**src/rtl/song_pkg.sv**
```systemverilog
// Shared definitions for the song sequencer: default widths, FSM state
// encoding and the reserved ROM values (end-of-song duration, rest note).
package song_pkg;

    localparam int NOTE_W_DFLT = 6;
    localparam int DUR_W_DFLT  = 6;
    localparam int IDX_W_DFLT  = 5;
    localparam int SONG_W_DFLT = 2;

    // A duration of zero marks the end of a song; note zero is a rest.
    localparam int END_DUR   = 0;
    localparam int REST_NOTE = 0;

    typedef enum logic [2:0] {
        ST_IDLE      = 3'd0,
        ST_FETCH     = 3'd1,
        ST_WAIT_ROM  = 3'd2,
        ST_DECODE    = 3'd3,
        ST_WAIT_DONE = 3'd4,
        ST_PAUSE     = 3'd5,
        ST_DONE      = 3'd6
    } state_t;

endpackage

```
**src/rtl/song_addr_gen.sv**
```systemverilog
// Note index within the current song: clear, increment and a flag that
// marks the last word slot of the song.
module song_addr_gen
    import song_pkg::*;
#(
    parameter int IDX_W = IDX_W_DFLT
) (
    input  logic             i_clk,
    input  logic             i_reset,
    input  logic             i_clr,
    input  logic             i_inc,
    output logic [IDX_W-1:0] o_idx,
    output logic             o_last
);

    logic [IDX_W-1:0] r_idx;

    // Index register; clear wins over increment.
    always_ff @(posedge i_clk) begin
        if (!i_reset) begin
            r_idx <= '0;
        end else if (i_clr) begin
            r_idx <= '0;
        end else if (i_inc) begin
            r_idx <= r_idx + 1'b1;
        end
    end

    assign o_idx  = r_idx;
    assign o_last = (r_idx == {IDX_W{1'b1}});

endmodule

```
**src/rtl/song_sequencer.sv**
```systemverilog
// Song sequencer: walks the song ROM and hands {note,duration} words to the
// note player one at a time, with pause/resume, song switching and end of song.
// Build option SONG_LOOP_EN: when defined, a finished song restarts from index 0
// instead of parking in DONE.
//
// state     | meaning
// ----------+----------------------------------------------------------
// IDLE      | stopped, waiting for play
// FETCH     | ROM address presented for the current index
// WAIT_ROM  | ROM read in flight
// DECODE    | ROM word valid: end marker or note to issue
// WAIT_DONE | note issued, waiting for the note player to finish it
// PAUSE     | play low; current index re-fetched on resume
// DONE      | song finished; back to IDLE once play drops
module song_sequencer
    import song_pkg::*;
#(
    parameter int NOTE_W = NOTE_W_DFLT,
    parameter int DUR_W  = DUR_W_DFLT,
    parameter int IDX_W  = IDX_W_DFLT,
    parameter int SONG_W = SONG_W_DFLT
) (
    input  logic                    i_clk,
    input  logic                    i_reset,
    input  logic                    i_play,
    input  logic [SONG_W-1:0]       i_song,
    output logic [SONG_W+IDX_W-1:0] o_rom_addr,
    input  logic [NOTE_W+DUR_W-1:0] i_rom_data,
    output logic [NOTE_W-1:0]       o_note,
    output logic [DUR_W-1:0]        o_duration,
    output logic                    o_new_note,
    input  logic                    i_note_done,
    output logic                    o_song_done
);

    state_t              r_state;
    state_t              w_state_nxt;
    logic [SONG_W-1:0]   r_song_q;
    logic [NOTE_W-1:0]   r_note;
    logic [DUR_W-1:0]    r_dur;
    logic                r_new_note;
    logic                r_song_done;

    logic [IDX_W-1:0]    w_idx;
    logic                w_last;
    logic                w_idx_clr;
    logic                w_idx_inc;
    logic                w_song_ld;
    logic                w_load;
    logic                w_new_note_nxt;
    logic                w_song_done_nxt;
    logic                w_end;
    logic                w_switch;
    logic                w_done_ok;
    logic [NOTE_W-1:0]   w_rom_note;
    logic [DUR_W-1:0]    w_rom_dur;

    assign w_rom_note = i_rom_data[NOTE_W+DUR_W-1:DUR_W];
    assign w_rom_dur  = i_rom_data[DUR_W-1:0];
    assign w_switch   = (i_song != r_song_q);
    // note_done coinciding with our own new_note cannot belong to that note.
    assign w_done_ok  = i_note_done && !r_new_note;

    song_addr_gen #(
        .IDX_W (IDX_W)
    ) u_addr_gen (
        .i_clk   (i_clk),
        .i_reset (i_reset),
        .i_clr   (w_idx_clr),
        .i_inc   (w_idx_inc),
        .o_idx   (w_idx),
        .o_last  (w_last)
    );

    assign o_rom_addr = {r_song_q, w_idx};

    // Next-state and control decode.
    always_comb begin
        w_state_nxt     = r_state;
        w_idx_clr       = 1'b0;
        w_idx_inc       = 1'b0;
        w_song_ld       = 1'b0;
        w_load          = 1'b0;
        w_new_note_nxt  = 1'b0;
        w_song_done_nxt = 1'b0;
        w_end           = 1'b0;

        case (r_state)
            ST_IDLE: begin
                if (i_play) begin
                    w_song_ld   = 1'b1;
                    w_idx_clr   = 1'b1;
                    w_state_nxt = ST_FETCH;
                end
            end
            ST_DONE: begin
                if (!i_play) begin
                    w_state_nxt = ST_IDLE;
                end
            end
            default: begin
                if (w_switch) begin
                    // A song change outranks everything, including note_done.
                    w_song_ld   = 1'b1;
                    w_idx_clr   = 1'b1;
                    w_state_nxt = i_play ? ST_FETCH : ST_PAUSE;
                end else begin
                    case (r_state)
                        ST_FETCH: begin
                            w_state_nxt = i_play ? ST_WAIT_ROM : ST_PAUSE;
                        end
                        ST_WAIT_ROM: begin
                            w_state_nxt = i_play ? ST_DECODE : ST_PAUSE;
                        end
                        ST_DECODE: begin
                            if (!i_play) begin
                                w_state_nxt = ST_PAUSE;
                            end else if (w_rom_dur == DUR_W'(END_DUR)) begin
                                w_end = 1'b1;
                            end else begin
                                w_load         = 1'b1;
                                w_new_note_nxt = 1'b1;
                                w_state_nxt    = ST_WAIT_DONE;
                            end
                        end
                        ST_WAIT_DONE: begin
                            if (w_done_ok) begin
                                if (w_last) begin
                                    w_end = 1'b1;
                                end else begin
                                    w_idx_inc   = 1'b1;
                                    w_state_nxt = i_play ? ST_FETCH : ST_PAUSE;
                                end
                            end else if (!i_play) begin
                                w_state_nxt = ST_PAUSE;
                            end
                        end
                        ST_PAUSE: begin
                            if (i_play) begin
                                w_state_nxt = ST_FETCH;
                            end
                        end
                        default: begin
                            w_state_nxt = ST_IDLE;
                        end
                    endcase
                end
            end
        endcase

        if (w_end) begin
            w_song_done_nxt = 1'b1;
`ifdef SONG_LOOP_EN
            w_idx_clr       = 1'b1;
            w_state_nxt     = i_play ? ST_FETCH : ST_PAUSE;
`else
            w_state_nxt     = ST_DONE;
`endif
        end
    end

    // State and song-select registers.
    always_ff @(posedge i_clk) begin
        if (!i_reset) begin
            r_state  <= ST_IDLE;
            r_song_q <= '0;
        end else begin
            r_state <= w_state_nxt;
            if (w_song_ld) begin
                r_song_q <= i_song;
            end
        end
    end

    // Output registers: note/duration held until the next issue, single-cycle pulses.
    always_ff @(posedge i_clk) begin
        if (!i_reset) begin
            r_note      <= NOTE_W'(REST_NOTE);
            r_dur       <= '0;
            r_new_note  <= 1'b0;
            r_song_done <= 1'b0;
        end else begin
            if (w_load) begin
                r_note <= w_rom_note;
                r_dur  <= w_rom_dur;
            end
            r_new_note  <= w_new_note_nxt;
            r_song_done <= w_song_done_nxt;
        end
    end

    assign o_note      = r_note;
    assign o_duration  = r_dur;
    assign o_new_note  = r_new_note;
    assign o_song_done = r_song_done;

endmodule

```
**config.mk**
```make
export PLATFORM = ihp-sg13g2
export DESIGN_NAME = song_sequencer
export DESIGN_NICKNAME = d
export VERILOG_FILES = /design/src/rtl/song_pkg.sv /design/src/rtl/song_addr_gen.sv /design/src/rtl/song_sequencer.sv
export SDC_FILE = /design/constraint.sdc
export NUM_CORES = 1
export LEC_CHECK = 0
export BUFFER_PORTS_ARGS = -buffer_cell sg13g2_buf_2
export CAP_MARGIN = 20
export CELL_PAD_IN_SITES_DETAIL_PLACEMENT = 1
export CELL_PAD_IN_SITES_GLOBAL_PLACEMENT = 1
export CORE_MARGIN = 30
export CORE_UTILIZATION = 37
export CTS_CLUSTER_SIZE = 7
export DETAILED_ROUTE_END_ITERATION = 6
export PLACE_DENSITY_LB_ADDON = 0.1
export SETUP_SLACK_MARGIN = 0.15
export SYNTH_ARGS = -nofsm -noshare
export SYNTH_HDL_FRONTEND = slang
export SYNTH_HIERARCHICAL = 1
export SYNTH_SLANG_ARGS = --single-unit
```
**constraint.sdc**
```tcl
create_clock -name i_clk -period 1.2 [get_ports i_clk]
set_clock_uncertainty 0.1 [all_clocks]
set_input_delay 0.24 -clock i_clk [delete_from_list [all_inputs] [get_ports i_clk]]
set_output_delay 0.24 -clock i_clk [all_outputs]
set_load 0.02 [all_outputs]
```
Yosys cells after proc, flatten, opt, wreduce, memory -nomap -nowiden
Index checks and enable logic that the tools add are counted.
{"block": "op_classes", "addsub": 1, "eq_ne": 16, "muxes": 35, "n_bitwise": 1, "reduce_logical": 9}
{"cell": "$mux 3", "n": 12}
{"cell": "$mux 1", "n": 19}
{"cell": "$pmux 3 s5", "n": 1}
{"cell": "$ne 6x5->1 const B", "n": 2}
{"cell": "$ne 5x4->1 const B", "n": 2}
{"cell": "$eq 3x3->1 const B", "n": 3}
{"cell": "$reduce_and 4->1", "n": 2}
{"cell": "$ne 7x7->1 const B", "n": 1}
{"cell": "$eq 3x2->1 const B", "n": 2}
{"cell": "$logic_not 6->1", "n": 1}
{"cell": "$ne 6x6->1 const B", "n": 1}
{"cell": "$pmux 3 s2", "n": 1}
{"cell": "$reduce_or 2->1", "n": 3}
{"cell": "$add 5x1->5 const B", "n": 1}
{"cell": "$eq 5x5->1 const B", "n": 1}
{"cell": "$pmux 1 s2", "n": 2}
{"cell": "$eq 3x1->1 const B", "n": 1}
{"cell": "$logic_not 3->1", "n": 1}
{"cell": "$ne 3x3->1 const B", "n": 1}
{"cell": "$ne 2x2->1", "n": 1}
{"cell": "$ne 2x2->1 const B", "n": 1}
{"cell": "$logic_and 1x1->1", "n": 1}
{"cell": "$logic_not 1->1", "n": 1}
{"cell": "$not 1->1", "n": 1}
{"block": "totals", "ff_bits": 24, "input_bits": 18, "output_inout_bits": 21, "elab_cells": 70}

Logic depth before layout (Yosys ltp)
Gate-level depths: netlist of the first run.
{"block": "depth", "depth_word": 8, "mapped_depth": 8, "mapped_depth_nobuf": 8}

Cells and area by module
The synthesis of the first run kept the hierarchy.
{"mod": "song_sequencer", "instances": 1, "cells_per_inst": 112, "area_each_um2": 1870.5, "seq_area_each_um2": 930.8}
{"mod": "song_addr_gen", "instances": 1, "cells_per_inst": 25, "area_each_um2": 448.2, "seq_area_each_um2": 244.9}

Least setup slack after synthesis of the first run
OpenSTA, ideal clock, no wires.
{"block": "synth_path", "kind": "flip-flop to flip-flop", "start": "reg r_song_q[1]", "end": "reg u_addr_gen.r_idx[3], in the netlist u_addr_gen/o_idx[3]", "setup_time_ps": 123, "arrival_time_ps": 1157, "t_required_ps": 977, "setup_slack_ps": -179, "stages_incl_launch_ff": 7, "path_buffers": 0, "synth_period_minus_slack_ps": 1379, "path_cell_list": "dfrbpq_1 > xnor2_1 > nand2_1 > nor3_1 > nand4_1 > xor2_1 > nor2_1"}
{"block": "synth_between", "elab_cells_between_ends": 6, "cone_classes": "1 x eq/ne; 4 x mux; 1 x reduce/logical"}
{"item": "start: declaration", "line": "song_sequencer.sv:38", "text": "logic [SONG_W-1:0] r_song_q;"}
{"item": "start signal: assignment", "line": "song_sequencer.sv:170", "text": "r_song_q <= i_song;"}
{"item": "$ne 2x2->1", "line": "song_sequencer.sv:60", "text": "assign w_switch = (i_song != r_song_q);"}
{"item": "$mux 1", "line": "song_sequencer.sv:102", "text": "if (w_switch) begin"}
{"item": "$mux 1", "line": "song_sequencer.sv:88", "text": "case (r_state)"}
{"item": "via w_idx_inc", "line": "song_sequencer.sv:47", "text": "logic w_idx_inc;"}
{"item": "end signal: assignment", "line": "song_addr_gen.sv:25", "text": "r_idx <= r_idx + 1'b1;"}
{"item": "end: declaration", "line": "song_addr_gen.sv:16", "text": "logic [IDX_W-1:0] r_idx;"}
The timed path passes the listed nets, and every way through them passes these cells.
A chain may end at the register's enable or synchronous reset.

Worst setup path after layout of the first run
{"block": "layout_path", "start": "reg r_song_q[1]", "end": "reg u_addr_gen.r_idx[4], in the netlist u_addr_gen/o_idx[4]"}
{"block": "layout_between", "elab_chain_cells": 4, "elab_cells_between_ends": 6, "cone_classes": "1 x eq/ne; 4 x mux; 1 x reduce/logical"}
{"item": "$ne 2x2->1", "line": "song_sequencer.sv:60"}
{"item": "$mux 1", "line": "song_sequencer.sv:102"}
{"item": "$pmux 1 s2", "line": "song_sequencer.sv:88"}
{"item": "via w_idx_clr", "line": "song_sequencer.sv:46", "text": "logic w_idx_clr;"}
{"item": "$reduce_or 2->1 (no line)"}
The timed path passes the listed nets, and every way through them passes these cells.

==> results.py, run 1 <==
metrics = {
    "global_route": {
        "first_global_vias": 1376,
        "gr-total-overflow": 0,
        "grt_pass1_wl_um": 9201,
        "grt_antenna_before_repair": 0,
        "grt_use_total_pct": 4.258,
        "grt_max_degree": 9,
    },
    "critical_path": {
        "crit_buf_inv": 1,
        "cp_max_fo": 3,
        "rr_endpoint": "u_addr_gen/o_idx[4]",
        "path_class": "flop to flop",
        "start_kind": "flop",
        "timing.rr.start": "r_song_q[1]",
        "path_depth": 8,
        "endpoint_kind": "flop",
        "rr_worst_depth": 8,
        "cpLargestDelayFamily": "simple AND/OR/NAND/NOR gates",
        "cpMaxStageDelayCell": "dfrbpq_2",
        "r2r_slack_ns": 0.002,
        "path_cells": "xor2_1, nor2_2, o21ai_1, a22oi_1, inv_1, nand2b_2, nor2_1, mux2_1",
        "slowest_delay_ns": 0.20,
        "critPathArrivalTime_ns": 1.18,
        "required_ns": 1.18,
    },
    "floorplanning": {
        "ios": 39,
        "tap_cells": 0,
        "start_util_pct": 38.96,
        "die_w_um": 139.2,
        "die-area_um2": 19370,
        "std_cell_rows": 20,
        "core_area_um2": 5951,
        "die-height_um": 139.2,
    },
    "outcome": {
        "status": "finished clean",
    },
    "final_layout": {
        "instances_no_fill": 253,
        "antenna_cells": 0,
        "fin_nets": 270,
        "layout-area-overhead-vs-synth_pct": 49.69,
        "drive_gt1_share_pct": 35.97,
        "fill_cells": 436,
        "final_area_um2": 3471,
    },
    "drt": {
        "wl_metal2_um": 3441,
        "dr.pass1.iters": 4,
        "wire_per_inst_um": 23.64,
        "metal4WireLength_um": 131,
        "ant_nets": 0,
        "drt_iter0_drc": 69,
        "drc": 0,
        "dr_wl_metal3_um": 2409,
        "wl_um": 5982,
        "viasPerCell": 5.016,
        "top_layer": "Metal4",
        "via_count": 1269,
    },
    "sta": {
        "tightest_slew_ns": 0.1641,
        "drv_slew": 0,
        "timing.hold.ws_ns": 0.1304,
        "relSlewSlack_pct": 93.45,
        "setup_viol": 0,
        "hold_viol": 0,
        "rsz0062_at_grt": "yes",
        "min_period_ns": 1.198,
        "finalCritPeriodShare_pct": 99.82,
        "drv_fanout": 0,
        "max_freq_mhz": 834.8,
        "layout_setup_ws_ns": 0.002149,
    },
    "cts": {
        "clkSinkCount": 24,
        "hold_buffers": 0,
        "cts_buffers": 5,
        "clk_pin_slew_ns": 0.05,
        "cts_root_buffer": "buf_4",
        "cts-htree-levels": 2,
        "cts_tree": "built",
        "clockBufferDepth": 2,
        "clock_latency_ns": 0.20,
    },
    "worst_hold_path": {
        "holdPathStages": 3,
        "hp-class": "primary input to flop",
        "hold_end": "o_duration[4]",
        "hp-start": "i_rom_data[4]",
    },
    "pwr": {
        "power_switching_mw": 0.3340,
        "p_per_area_nw_per_um2": 504.9,
        "total_power_mw": 1.753,
        "ir_drop_mv": 5.554,
        "swShare_pct": 19.06,
        "power_frac_clock_pct": 20.8,
        "seqPwrFrac_pct": 63.7,
        "cell_internal_pwr_mw": 1.418,
        "p_comb_share_pct": 15.5,
        "leakage_nw": 144.2,
    },
    "synth": {
        "synthesis.area_um2": 2319,
        "synth_warnings": 4,
        "ys_seq_area_share_pct": 50.71,
        "yosys_register_bits": 24,
        "ys_types": 27,
        "synth.avg_cell_area_um2": 16.93,
        "syn_inst": 137,
    },
    "place": {
        "hpwl_um": 4821,
        "place_inst": 232,
        "post_dp_cell_area_um2": 3108,
        "io_buffers": 38,
        "gp_congestion": 0.4912,
        "dp_worst_setup_slack_ns": -0.1181,
    },
    "flow_run": {
        "maxCapViolCount": 0,
    },
}
-- placed cells by master, fill, tap and decap left out, types with 3 or more instances in the layout --
cell / instances
nand4_1: 3
buf_8: 5
buf_2: 49
a22oi_1: 4
dfrbpq_2: 9
tiehi: 24
xnor2_1: 3
buf_4: 5
nor2b_1: 3
buf_1: 37
inv_1: 5
nand2_1: 10
a21o_1: 3
xor2_1: 5
and2_1: 11
nor2_1: 8
dfrbpq_1: 15
a21oi_2: 5
mux2_1: 9
nand2_2: 7
nor2_2: 4
nand3_1: 3
a21oi_1: 5
o21ai_1: 4
-- metal layers --
layer,up-vias,track usage [%]
Metal4,0,0.1162
Metal5,-,0
Metal3,16,6.287
Metal1,697,-
Metal2,556,11.20
-- stage by stage --
step                TNS [ns]  util (%)
finish                     0     58.32
global route          -1.133     58.32
CTS                        0     56.92
detailed placement    -1.349     52.23
global placement     -0.8452     52.23
floorplan            -0.3654         -
-- worst reg2reg max path, stage by stage (launching register included) --
cell      delay, ns
dfrbpq_2       0.20
xor2_1         0.13
nor2_2         0.09
o21ai_1        0.08
a22oi_1        0.13
inv_1          0.05
nand2b_2       0.13
nor2_1         0.07
mux2_1         0.10
-- how the worst max path moves through the flow --
stage,startpoint,endpoint,slack [ns]
after global placement,i_rom_data[5],o_note[3],-0.08
after floorplan,i_song[0],o_note[2],-0.10
after CTS,r_song_q[1],u_addr_gen/o_idx[2],0.001
after detailed placement,i_rom_data[5],o_note[3],-0.12
final,r_song_q[1],u_addr_gen/o_idx[4],0.002
after global routing,o_new_note,u_addr_gen/o_idx[3],-0.1
-- timing repair --
action	CTS	global route
hold endpoints to repair	0	0
pin swaps	16	14
setup buffers	10	3
endpoints found under the setup margin	23	24
resized for setup	23	14
-- layout make-up --
type                            instances  area (um2)  area share [%]
Timing Repair Buffer                   88       809.2           23.31
Sequential cell                        24        1192           34.34
Inverter                                6       34.47          0.9932
Tie cell                               24       174.2           5.018
Clock buffer                            8       94.35           2.718
Multi-Input combinational cell        103        1167           33.61
-- cells in the mapped netlist, drive strengths merged --
library cell / count / share of area, %
nor4: 3 / 1.9
nand3b: 1 / 0.55
mux2: 9 / 7.0
nor2b: 3 / 1.2
buf: 2 / 0.94
o21ai: 4 / 1.6
nor2: 12 / 3.8
nand2b: 2 / 0.78
a21oi: 10 / 3.9
dfrbpq: 24 / 51
a21o: 3 / 1.6
nor3: 4 / 1.6
nand2: 17 / 5.6
or4: 2 / 1.3
nand3: 3 / 1.2
a22oi: 4 / 1.9
and2: 12 / 4.7
tiehi: 2 / 0.63
nand4: 3 / 1.4
xnor2: 3 / 1.9
or2: 2 / 0.78
xor2: 5 / 3.1
inv: 6 / 1.4
and4: 1 / 0.63
-- logic make-up (layout without fill, tap and decap cells) --
kind of cell	count (synthesis)	count (layout)	synth area share, %
xor gates and xnor gates	8	8	5.008
muxes	9	9	7.043
buffers and inverters	8	102	2.348
and+or+nand+nor	65	65	25.28
DFF	24	24	50.71
AOI/OAI and AO/OA	21	21	8.993
other	2	24	0.6260
-- registers in the layout, indices dropped and copies added (netlist names) --
signal and count:
u_addr_gen/o_idx 5, o_song_done 1, o_note 6, o_duration 6, r_song_q 2, o_new_note 1, r_state 3
-- power groups by stage --
stage | combinational (mW) | sequential (mW) | clock, mW
4_1_cts | 0.243 | 1.12 | 0.380
2_1_floorplan | 0.109 | 1.14 | 0
6_report | 0.272 | 1.12 | 0.364
5_1_grt | 0.296 | 1.12 | 0.402
3_5_place_dp | 0.216 | 1.13 | 0
3_3_place_gp | 0.206 | 1.13 | 0
Power figures use the tool's default switching activity.
==> run 2, diff against run 1 <==
--- a/config.mk
+++ b/config.mk
@@ -7,13 +7,10 @@
 export LEC_CHECK = 0
 export BUFFER_PORTS_ARGS = -buffer_cell sg13g2_buf_2
 export CAP_MARGIN = 20
-export CELL_PAD_IN_SITES_DETAIL_PLACEMENT = 1
-export CELL_PAD_IN_SITES_GLOBAL_PLACEMENT = 1
-export CORE_MARGIN = 30
-export CORE_UTILIZATION = 37
+export CORE_UTILIZATION = 40
 export CTS_CLUSTER_SIZE = 7
 export DETAILED_ROUTE_END_ITERATION = 6
-export PLACE_DENSITY_LB_ADDON = 0.1
+export PLACE_DENSITY = 0.66
 export SETUP_SLACK_MARGIN = 0.15
 export SYNTH_ARGS = -nofsm -noshare
 export SYNTH_HDL_FRONTEND = slang
==> run 2 against run 1 <==
The run now ends with setup timing unresolved; via count fell by 0.16%; sequential power barely moved; fmax fell by 1.1%; clock power fell by 1%; flip-flop and latch count did not move; worst setup slack got worse by 0.013 ns; design area fell by 2.0%; total power fell by 1.0%; core utilization rose by 4.1 points; die area fell by 36%; routed wire length fell by 19%; largest power group unchanged; highest routed layer unchanged.
==> results.py, run 2 (synthesis gave the netlist of run 1 again) <==
metrics = {
    "global_route": {
        "grt_max_degree": 9,
        "first_global_vias": 1286,
        "grt_antenna_before_repair": 0,
        "gr-total-overflow": 0,
        "grt_use_total_pct": 5.506,
        "grt_pass1_wl_um": 7574,
    },
    "place": {
        "io_buffers": 38,
        "post_dp_cell_area_um2": 3086,
        "gp_congestion": 0.5047,
        "hpwl_um": 3770,
    },
    "sta": {
        "timing.hold.ws_ns": 0.1247,
        "layout_setup_ws_ns": -0.01062,
        "drv_slew": 0,
        "max_freq_mhz": 826.0,
        "drv_fanout": 0,
        "min_period_ns": 1.211,
        "finalCritPeriodShare_pct": 100.9,
        "tightest_slew_ns": 0.1665,
        "rsz0062_at_grt": "yes",
        "hold_viol": 0,
        "setup_viol": 2,
        "relSlewSlack_pct": 93.36,
    },
    "outcome": {
        "violations": "setup timing",
        "status": "finished with violations",
    },
    "pwr": {
        "swShare_pct": 18.53,
        "p_comb_share_pct": 14.8,
        "power_frac_clock_pct": 20.8,
        "cell_internal_pwr_mw": 1.413,
        "total_power_mw": 1.735,
        "p_per_area_nw_per_um2": 510.1,
        "power_switching_mw": 0.3215,
        "seqPwrFrac_pct": 64.5,
        "leakage_nw": 144.6,
        "ir_drop_mv": 4.086,
    },
    "floorplanning": {
        "core_area_um2": 5447,
        "die-height_um": 111.1,
        "std_cell_rows": 19,
        "tap_cells": 0,
        "start_util_pct": 42.57,
        "ios": 39,
        "die_w_um": 111.1,
        "die-area_um2": 12350,
    },
    "cts": {
        "cts_root_buffer": "buf_4",
        "cts_tree": "built",
        "hold_buffers": 0,
        "cts_buffers": 5,
        "clockBufferDepth": 2,
        "clk_pin_slew_ns": 0.05,
        "clock_latency_ns": 0.19,
        "cts-htree-levels": 2,
        "clkSinkCount": 24,
    },
    "critical_path": {
        "path_common_cell": "buf_1",
        "required_ns": 1.17,
        "crit_buf_inv": 4,
        "slowest_delay_ns": 0.20,
        "path_class": "flop to flop",
        "start_kind": "flop",
        "cpLargestDelayFamily": "simple AND/OR/NAND/NOR gates",
        "path_cells": "nand3b_1, buf_1, buf_1, buf_2, or4_1, a21oi_2, buf_1, nor4_2",
        "endpoint_kind": "flop",
        "cpMaxStageDelayCell": "dfrbpq_2",
        "cp_max_fo": 3,
        "critPathArrivalTime_ns": 1.18,
    },
    "drt": {
        "wire_per_inst_um": 19.33,
        "via_count": 1267,
        "drc": 0,
        "ant_nets": 0,
        "dr.pass1.iters": 4,
        "viasPerCell": 5.048,
        "drt_iter0_drc": 50,
        "wl_um": 4853,
    },
    "final_layout": {
        "final_area_um2": 3400,
        "area.sequential_um2": 1192,
        "fill_cells": 303,
        "fin_nets": 268,
        "antenna_cells": 0,
        "multi_input_area_um2": 1152,
        "fin_util_pct": 62.43,
        "layout-area-overhead-vs-synth_pct": 46.64,
        "layout_common_cells": "buf_2 (45), buf_1 (40), tiehi (24)",
        "layout_commonest_cell": "buf_2",
        "drive_gt1_share_pct": 32.27,
    },
    "flow_run": {
        "maxCapViolCount": 0,
    },
    "worst_hold_path": {
        "hp-class": "primary input to flop",
    },
}
[run 2: cell count changes in the layout (fill, tap and decap cells not counted), moves of 2 or more]
| cell | delta |
|---|---|
| buf_8 | -3 |
| buf_4 | +2 |
| buf_2 | -4 |
| a21oi_2 | -3 |
| nand2_2 | -2 |
| buf_1 | +3 |
| a21oi_1 | +3 |
| nand2_1 | +2 |
[run 2: timing repair]
item	CTS	global route
gates resized for setup	11	11
endpoints found under the setup margin	24	24
setup buffers	11	6
pin swaps	15	9
hold endpoints to repair	0	0
[run 2: cell type report]
class,instances,area share (%)
Inverter,6,1.014
Clock buffer,8,2.775
Timing Repair Buffer,86,22.15
Sequential cell,24,35.06
Tie cell,24,5.123
Multi-Input combinational cell,103,33.88
[run 2: worst register-to-register path, stage delays in order, from the launching register on]
cell      delay [ns]
dfrbpq_2        0.20
nand3b_1        0.15
buf_1           0.10
buf_1           0.06
buf_2           0.07
or4_1           0.17
a21oi_2         0.10
buf_1           0.11
nor4_2          0.04
[run 2: final timing paths]
kind                                     from             to  slack, ns  cells after the start
worst max-delay path               r_state[2]     r_state[0]      -0.01                      8
worst min-delay path            i_rom_data[4]  o_duration[4]       0.12                      3
worst max register to register     r_state[2]     r_state[0]      -0.01                      8
worst min register to register  o_duration[4]  o_duration[4]       0.21                      2
[run 2: stage by stage]
| step | instances | setup TNS, ns | setup slack [ns] |
|---|---|---|---|
| 4_1_cts | 245 | 0 | 0.01503 |
| 2_1_floorplan | 159 | -0.3654 | -0.1017 |
| 3_5_place_dp | 226 | -0.7881 | -0.08392 |
| 5_1_grt | 251 | -0.6909 | -0.06300 |
| 3_3_place_gp | 226 | -0.5666 | -0.07659 |
| 6_report | 251 | -0.01618 | -0.01062 |
[run 2: power groups by stage]
| stage | Clock [mW] | Combinational (mW) | Sequential, mW |
|---|---|---|---|
| 3_5_place_dp | 0 | 0.202 | 1.13 |
| 3_3_place_gp | 0 | 0.196 | 1.13 |
| 2_1_floorplan | 0 | 0.109 | 1.14 |
| 6_report | 0.360 | 0.256 | 1.12 |
| 4_1_cts | 0.373 | 0.230 | 1.12 |
| 5_1_grt | 0.405 | 0.283 | 1.12 |
[run 2: per-layer routing]
layer,GRT usage (%),vias up,routed length [um]
Metal5,0,-,0
Metal4,0,0,136
Metal3,8.562,24,2049
Metal2,14.16,550,2667
Metal1,-,693,-
